File: src/rtl/sram_arbiter_if.sv
// Requester and SRAM-side bus of the round-robin SRAM arbiter.
// slave = arbiter view, master = requesters plus SRAM view.
interface sram_arbiter_if #(
    parameter int data_width = 16,
    parameter int addr_width = 14,
    parameter int n_req      = 3
);
    logic [n_req-1:0]            req;
    logic [n_req-1:0]            req_we;
    logic [n_req*addr_width-1:0] req_addr;
    logic [n_req*data_width-1:0] req_wdata;
    logic [n_req-1:0]            ack;
    logic [data_width-1:0]       rdata;
    logic                        sram_read;
    logic                        sram_write;
    logic [addr_width-1:0]       sram_read_addr;
    logic [addr_width-1:0]       sram_write_addr;
    logic [data_width-1:0]       sram_data_in;
    logic [data_width-1:0]       sram_data_out;
    logic                        sram_read_ready;
    logic                        sram_write_ready;
    logic                        busy;
    logic                        error;

    modport slave (
        input  req, req_we, req_addr, req_wdata,
        input  sram_data_out, sram_read_ready, sram_write_ready,
        output ack, rdata, sram_read, sram_write, sram_read_addr, sram_write_addr,
        output sram_data_in, busy, error
    );

    modport master (
        output req, req_we, req_addr, req_wdata,
        output sram_data_out, sram_read_ready, sram_write_ready,
        input  ack, rdata, sram_read, sram_write, sram_read_addr, sram_write_addr,
        input  sram_data_in, busy, error
    );
endinterface

File: src/rtl/sram_arbiter.sv
// Round-robin arbiter giving n_req requesters single-word access to one SRAM.
// Optional macro SRAM_ARB_TIMEOUT_EN adds a WAIT watchdog of timeout_cycles.
module sram_arbiter #(
    parameter int data_width     = 16,
    parameter int addr_width     = 14,
    parameter int n_req          = 3,
    parameter int timeout_cycles = 255
) (
    input  logic          clk,
    input  logic          reset,
    sram_arbiter_if.slave bus
);
    localparam int IW = (n_req > 1) ? $clog2(n_req) : 1;

    typedef enum logic [1:0] {IDLE, ISSUE, WAIT, DONE} state_e;

    state_e                state_q, state_d;
    logic [IW-1:0]         rr_q, rr_d, gnt_q, gnt_d;
    logic                  we_q;
    logic [addr_width-1:0] addr_q;
    logic [data_width-1:0] wdata_q;
    logic [data_width-1:0] rdata_q, rdata_d;
    logic                  err_q, err_d;
    logic                  rrdy_q, wrdy_q;
    logic [data_width-1:0] dout_q;
    logic                  latch;
    logic                  hit;
    logic [IW-1:0]         pick;
    logic                  match;

    // First asserting requester at or after rr_q, wrapping modulo n_req
    always_comb begin
        int idx;
        hit  = 1'b0;
        pick = '0;
        idx  = 0;
        for (int k = 0; k < n_req; k++) begin
            idx = (int'(rr_q) + k) % n_req;
            if (!hit && bus.req[idx]) begin
                hit  = 1'b1;
                pick = IW'(idx);
            end
        end
    end

    // SRAM completion and data are registered, giving the L+3 request-to-ack latency
    assign match = we_q ? wrdy_q : rrdy_q;

`ifdef SRAM_ARB_TIMEOUT_EN
    localparam int CW = $clog2(timeout_cycles + 1);
    logic [CW-1:0] cnt_q;

    always_ff @(posedge clk or negedge reset) begin
        if (!reset)                 cnt_q <= '0;
        else if (state_q == ISSUE)  cnt_q <= '0;
        else if (state_q == WAIT)   cnt_q <= cnt_q + 1'b1;
    end
`endif

    always_comb begin
        state_d = state_q;
        rr_d    = rr_q;
        gnt_d   = gnt_q;
        rdata_d = rdata_q;
        err_d   = err_q;
        latch   = 1'b0;
        case (state_q)
            IDLE: if (hit) begin
                gnt_d   = pick;
                latch   = 1'b1;
                state_d = ISSUE;
            end
            ISSUE: state_d = WAIT;
            WAIT: begin
                if (match) begin
                    if (!we_q) rdata_d = dout_q;
                    state_d = DONE;
                end
`ifdef SRAM_ARB_TIMEOUT_EN
                else if (cnt_q == CW'(timeout_cycles - 1)) begin
                    err_d   = 1'b1;
                    rdata_d = '0;
                    state_d = DONE;
                end
`endif
            end
            DONE: begin
                rr_d    = (gnt_q == IW'(n_req - 1)) ? '0 : gnt_q + 1'b1;
                state_d = IDLE;
            end
            default: begin
                err_d   = 1'b1;
                state_d = IDLE;
            end
        endcase
    end

    always_ff @(posedge clk or negedge reset) begin
        if (!reset) begin
            state_q <= IDLE;
            rr_q    <= '0;
            gnt_q   <= '0;
            we_q    <= 1'b0;
            addr_q  <= '0;
            wdata_q <= '0;
            rdata_q <= '0;
            err_q   <= 1'b0;
            rrdy_q  <= 1'b0;
            wrdy_q  <= 1'b0;
            dout_q  <= '0;
        end else begin
            state_q <= state_d;
            rr_q    <= rr_d;
            gnt_q   <= gnt_d;
            rdata_q <= rdata_d;
            err_q   <= err_d;
            rrdy_q  <= bus.sram_read_ready;
            wrdy_q  <= bus.sram_write_ready;
            dout_q  <= bus.sram_data_out;
            if (latch) begin
                we_q    <= bus.req_we[pick];
                addr_q  <= bus.req_addr[pick*addr_width +: addr_width];
                wdata_q <= bus.req_wdata[pick*data_width +: data_width];
            end
        end
    end

    assign bus.ack             = (state_q == DONE) ? (n_req'(1) << gnt_q) : '0;
    assign bus.sram_read       = (state_q == ISSUE) && !we_q;
    assign bus.sram_write      = (state_q == ISSUE) && we_q;
    assign bus.sram_read_addr  = addr_q;
    assign bus.sram_write_addr = addr_q;
    assign bus.sram_data_in    = wdata_q;
    assign bus.rdata           = rdata_q;
    assign bus.busy            = (state_q != IDLE);
    assign bus.error           = err_q;
endmodule

File: src/flat_wrapper.sv
// flat-port wrapper written by rule: the top's interface ports become plain ports
module sram_arbiter_flat 
#(
    parameter int data_width     = 16,
    parameter int addr_width     = 14,
    parameter int n_req          = 3,
    parameter int timeout_cycles = 255
)
  (clk, reset, bus_req, bus_req_we, bus_req_addr, bus_req_wdata, bus_sram_data_out, bus_sram_read_ready, bus_sram_write_ready, bus_ack, bus_rdata, bus_sram_read, bus_sram_write, bus_sram_read_addr, bus_sram_write_addr, bus_sram_data_in, bus_busy, bus_error);
  sram_arbiter_if #(.data_width(data_width), .addr_width(addr_width), .n_req(n_req)) bus_i ();
  input  logic clk;
  input  logic reset;
  input wire logic [$bits(bus_i.req)-1:0] bus_req;
  input wire logic [$bits(bus_i.req_we)-1:0] bus_req_we;
  input wire logic [$bits(bus_i.req_addr)-1:0] bus_req_addr;
  input wire logic [$bits(bus_i.req_wdata)-1:0] bus_req_wdata;
  input wire logic [$bits(bus_i.sram_data_out)-1:0] bus_sram_data_out;
  input wire logic [$bits(bus_i.sram_read_ready)-1:0] bus_sram_read_ready;
  input wire logic [$bits(bus_i.sram_write_ready)-1:0] bus_sram_write_ready;
  output wire logic [$bits(bus_i.ack)-1:0] bus_ack;
  output wire logic [$bits(bus_i.rdata)-1:0] bus_rdata;
  output wire logic [$bits(bus_i.sram_read)-1:0] bus_sram_read;
  output wire logic [$bits(bus_i.sram_write)-1:0] bus_sram_write;
  output wire logic [$bits(bus_i.sram_read_addr)-1:0] bus_sram_read_addr;
  output wire logic [$bits(bus_i.sram_write_addr)-1:0] bus_sram_write_addr;
  output wire logic [$bits(bus_i.sram_data_in)-1:0] bus_sram_data_in;
  output wire logic [$bits(bus_i.busy)-1:0] bus_busy;
  output wire logic [$bits(bus_i.error)-1:0] bus_error;
  assign bus_i.req = bus_req;
  assign bus_i.req_we = bus_req_we;
  assign bus_i.req_addr = bus_req_addr;
  assign bus_i.req_wdata = bus_req_wdata;
  assign bus_i.sram_data_out = bus_sram_data_out;
  assign bus_i.sram_read_ready = bus_sram_read_ready;
  assign bus_i.sram_write_ready = bus_sram_write_ready;
  assign bus_ack = bus_i.ack;
  assign bus_rdata = bus_i.rdata;
  assign bus_sram_read = bus_i.sram_read;
  assign bus_sram_write = bus_i.sram_write;
  assign bus_sram_read_addr = bus_i.sram_read_addr;
  assign bus_sram_write_addr = bus_i.sram_write_addr;
  assign bus_sram_data_in = bus_i.sram_data_in;
  assign bus_busy = bus_i.busy;
  assign bus_error = bus_i.error;
  sram_arbiter #(.data_width(data_width), .addr_width(addr_width), .n_req(n_req), .timeout_cycles(timeout_cycles)) u_core (.clk(clk), .reset(reset), .bus(bus_i));
endmodule
File: config.mk
export PLATFORM = ihp-sg13g2
export DESIGN_NAME = sram_arbiter_flat
export DESIGN_NICKNAME = d
export VERILOG_FILES = /design/src/rtl/sram_arbiter_if.sv /design/src/rtl/sram_arbiter.sv /design/src/flat_wrapper.sv
export SDC_FILE = /design/constraint.sdc
export NUM_CORES = 1
export LEC_CHECK = 0
export BUFFER_PORTS_ARGS = -buffer_cell sg13g2_buf_2
export CORE_UTILIZATION = 40
export CTS_CLUSTER_DIAMETER = 150
export CTS_CLUSTER_SIZE = 4
export DETAILED_ROUTE_END_ITERATION = 8
export PLACE_DENSITY = 0.71
export SLEW_MARGIN = 15
export SYNTH_ARGS = -nofsm -noshare
export SYNTH_HDL_FRONTEND = slang
export SYNTH_SLANG_ARGS = --single-unit
File: constraint.sdc
create_clock -name clk -period 1.3 [get_ports clk]
set_input_delay 0.13 -clock clk [delete_from_list [all_inputs] [get_ports clk]]
set_output_delay 0.13 -clock clk [all_outputs]
set_load 0.1 [all_outputs]
==> metrics.md <==
| Metric | Value |
|---|---|
| Peak supply drop | 12800 uV |
| Worst-Skew Late Latency | 0.33 ns |
| Worst hold stages | 3 |
| Worst Skew | 0.00385 ns |
| Syn_nets | 431 |
| Initial antenna violation count | 0 |
| # Taps | 0 |
| Pleak | 440 nW |
| HPWL after DPL | 12.2 mm |
| Total I/O pin count | 183 |
| Total track usage | 8.46% |
| Leading cell type in the layout, fill and taps excluded | buf_2 |
| Fin crit share | 91.1% |
| Global route total overflow | 0 |
| Synth warn | 1 |
| Die ar. | 24800 um2 |
| CTS tree | built |
| Reg2Reg Launch Point | u_core.state_q[0] |
| Vias in the first global route | 3127 |
| Via count | 3035 |
| Core area | 14700 um2 |
| Final hold viol count | 0 |
| Total DRC errors in the routed layout | 0 |
| Synthesis-to-layout area growth | 50.6% |
| WP data arrival | 1.05 ns |
| Wire length per cell | 27.2 um |
| GPL Wtd Cong | 0.574 |
| Syn Inst Count | 315 |
| # Max-Cap Violations | 0 |
| Clock slew at reported path FFs | 0.03 ns |
| Layout cell share with drive strength beyond 1 | 39.0% |
| Post-DP Area | 7650 um2 |
| Final critical-path required period | 1.18 ns |
| Final Slew Violations | 0 |
| Initial core utilization | 40.7% |
| Power Dens Cells | 1290 nW/um2 |
| Status | finished with violations |
| Cts bufs inserted | 17 |
| R2r setup slk | 0.14 ns |
| FF+latch count, synth | 71 |
| Mean Syn Cell Area | 19.0 um2 |
| Detailed router's first-iteration violation count | 141 |
| First-pass GRT wire length | 23.1 mm |
| Vias per inst | 5.15 |
| Netlist cell types | 24 |
| Slew @ Worst Pin | 0.296 ns |
| Clock Sinks | 71 |
| Final #Nets | 698 |
| CP Capture Type | output pin |
| First-pass iteration count of the detailed router | 4 |
| Slew Limit Headroom | 88.2% |
| Crit path required time | 1.17 ns |
| ANT nets after route | 0 |
| Post-Layout Cell Count | 589 |
| Synthesized area | 6000 um2 |
| Origin of the worst min-delay path | bus_req_addr[22] |
| Unrepaired setup endpoints after global routing | false |
| Setup-failing EPs final | 0 |
| Die Span X | 157 um |
| Power, Total | 11.7 mW |
| Commonest non-fill, non-tap cells in the layout | buf_2 (190), inv_1 (77), dfrbpq_1 (68) |
| Crit path max fanout | 5 |
| Clk root buf | buf_4 |
| Max Freq | 844 MHz |
| Antenna Cells | 0 |
| WL final | 16.0 mm |
| Design Area, Final | 9030 um2 |
| Max H-tree Level | 4 |
| Failing checks | max-fanout violations |
| Post-synthesis sequential area ratio | 58.0% |
| Clk buf depth | 2 |
| R2R Path End | u_core.bus.sram_data_in[1] |
| Worst min path class | in -> reg |
| Hold EP | u_core.bus.sram_read_addr[8] |
| Reg2Reg Depth | 6 |
| IO Port Bufs | 181 |
| Die height | 157 um |
| Startpoint Class | flip-flop |
| Core Rows | 32 |
| Crit path from | u_core.state_q[1] |
| Crit Path Category | reg -> out |
| Worst setup margin | 0.116 ns |
| Dpl ws | 0.0555 ns |
| Max-fanout violation count | 1 |
| Finished Core Util | 61.2% |
| Placed instance count | 505 |
| Largest net degree at the start of global routing | 17 |
==> how the worst max path moves through the flow <==
| stage | cells past startpoint | endpoint | slack, ns |
|---|---|---|---|
| 4_1_cts | 7 | u_core.bus.sram_read_addr[4] | 0.03 |
| 3_3_place_gp | 7 | u_core.bus.sram_data_in[14] | 0.13 |
| 3_5_place_dp | 7 | u_core.bus.sram_read_addr[4] | 0.06 |
| 2_1_floorplan | 3 | u_core.rr_q[0] | -0.41 |
| 6_report | 4 | bus_ack[1] | 0.12 |
| 5_1_grt | 7 | u_core.bus.sram_read_addr[4] | 0.01 |
==> worst max-delay path: stages, from the launching register on <==
cell      delay [ns]
dfrbpq_2        0.21
buf_2           0.11
nand2_2         0.10
nor3_2          0.15
buf_8           0.14
==> flip-flops by register name (all words and copies together), names as in the netlist <==
| name | count |
|---|---|
| u_core.dout_q | 16 |
| u_core.bus.sram_read_addr | 14 |
| u_core.state_q | 2 |
| u_core.rr_q | 2 |
| u_core.wrdy_q | 1 |
| u_core.we_q | 1 |
| u_core.gnt_q | 2 |
| u_core.rrdy_q | 1 |
| u_core.bus.rdata | 16 |
| u_core.bus.sram_data_in | 16 |
==> final cells by class <==
cell class	instances	area [um2]
Multi-Input combinational cell	142	1830
Tie cell	1	7.26
Clock buffer	17	392
Inverter	69	381
Sequential cell	71	3480
Timing Repair Buffer	280	2890
Clock inverter	9	49.0
Fill cell	721	5720
==> report_power, final <==
group	switching (mW)	internal, mW
combinational	4.21	1.44
clock	0.606	0.947
sequential	0.363	4.08
total	5.18	6.47
==> cells by family (layout without fill, tap and decap cells) <==
kind of cell    after synthesis  after routing  synth area share [%]
other cells                   1              1                 0.121
flops                        71             71                  58.0
xor+xnor                      1              1                 0.242
mux                          47             47                  14.4
simple gates                 23             23                  3.60
compound gates               71             71                  11.8
buf+inv                     101            375                  11.8
==> per-layer routing <==
| metal | wire [um] | vias up | global-route usage [%] |
|---|---|---|---|
| Metal1 | - | 1623 | - |
| Metal2 | 8630 | 1352 | 21.3 |
| Metal3 | 7000 | 60 | 13.4 |
| Metal4 | 375 | 0 | 0 |
| Metal5 | 0 | - | 0 |
==> what timing repair did <==
action                     in CTS  in global routing
setup buffers                   0                 13
pin swaps                       0                  3
hold endpoints to repair       43                  2
gates resized for setup        10                 10
hold buffers                   43                  2
setup endpoints to repair       3                 22
==> Yosys cell counts <==
library cell,instances,area (um2)
dfrbpq_1,71,3480
inv_1,68,370
mux2_1,41,744
o21ai_1,35,318
a22oi_1,31,336
buf_1,22,160
mux2_2,6,120
nor3_1,5,45.4
buf_8,4,94.3
nor2_1,4,29.0
a21o_1,3,38.1
buf_2,3,27.2
buf_4,3,43.5
nand2_1,3,21.8
nand2b_1,3,27.2
a21oi_1,2,18.1
and2_1,2,18.1
and3_1,2,25.4
nor2b_1,2,18.1
inv_4,1,10.9
nor4_2,1,21.8
or2_1,1,9.07
tielo,1,7.26
xor2_1,1,14.5
==> through the flow <==
step / hold slack, ns / TNS, ns
5_1_grt: 0.00791 / 0
6_report: 0.00702 / 0
2_1_floorplan: 0.162 / -1.40
3_5_place_dp: 0.222 / 0
4_1_cts: 0.000585 / 0
3_3_place_gp: 0.222 / 0
Power figures use the tool's default switching activity.
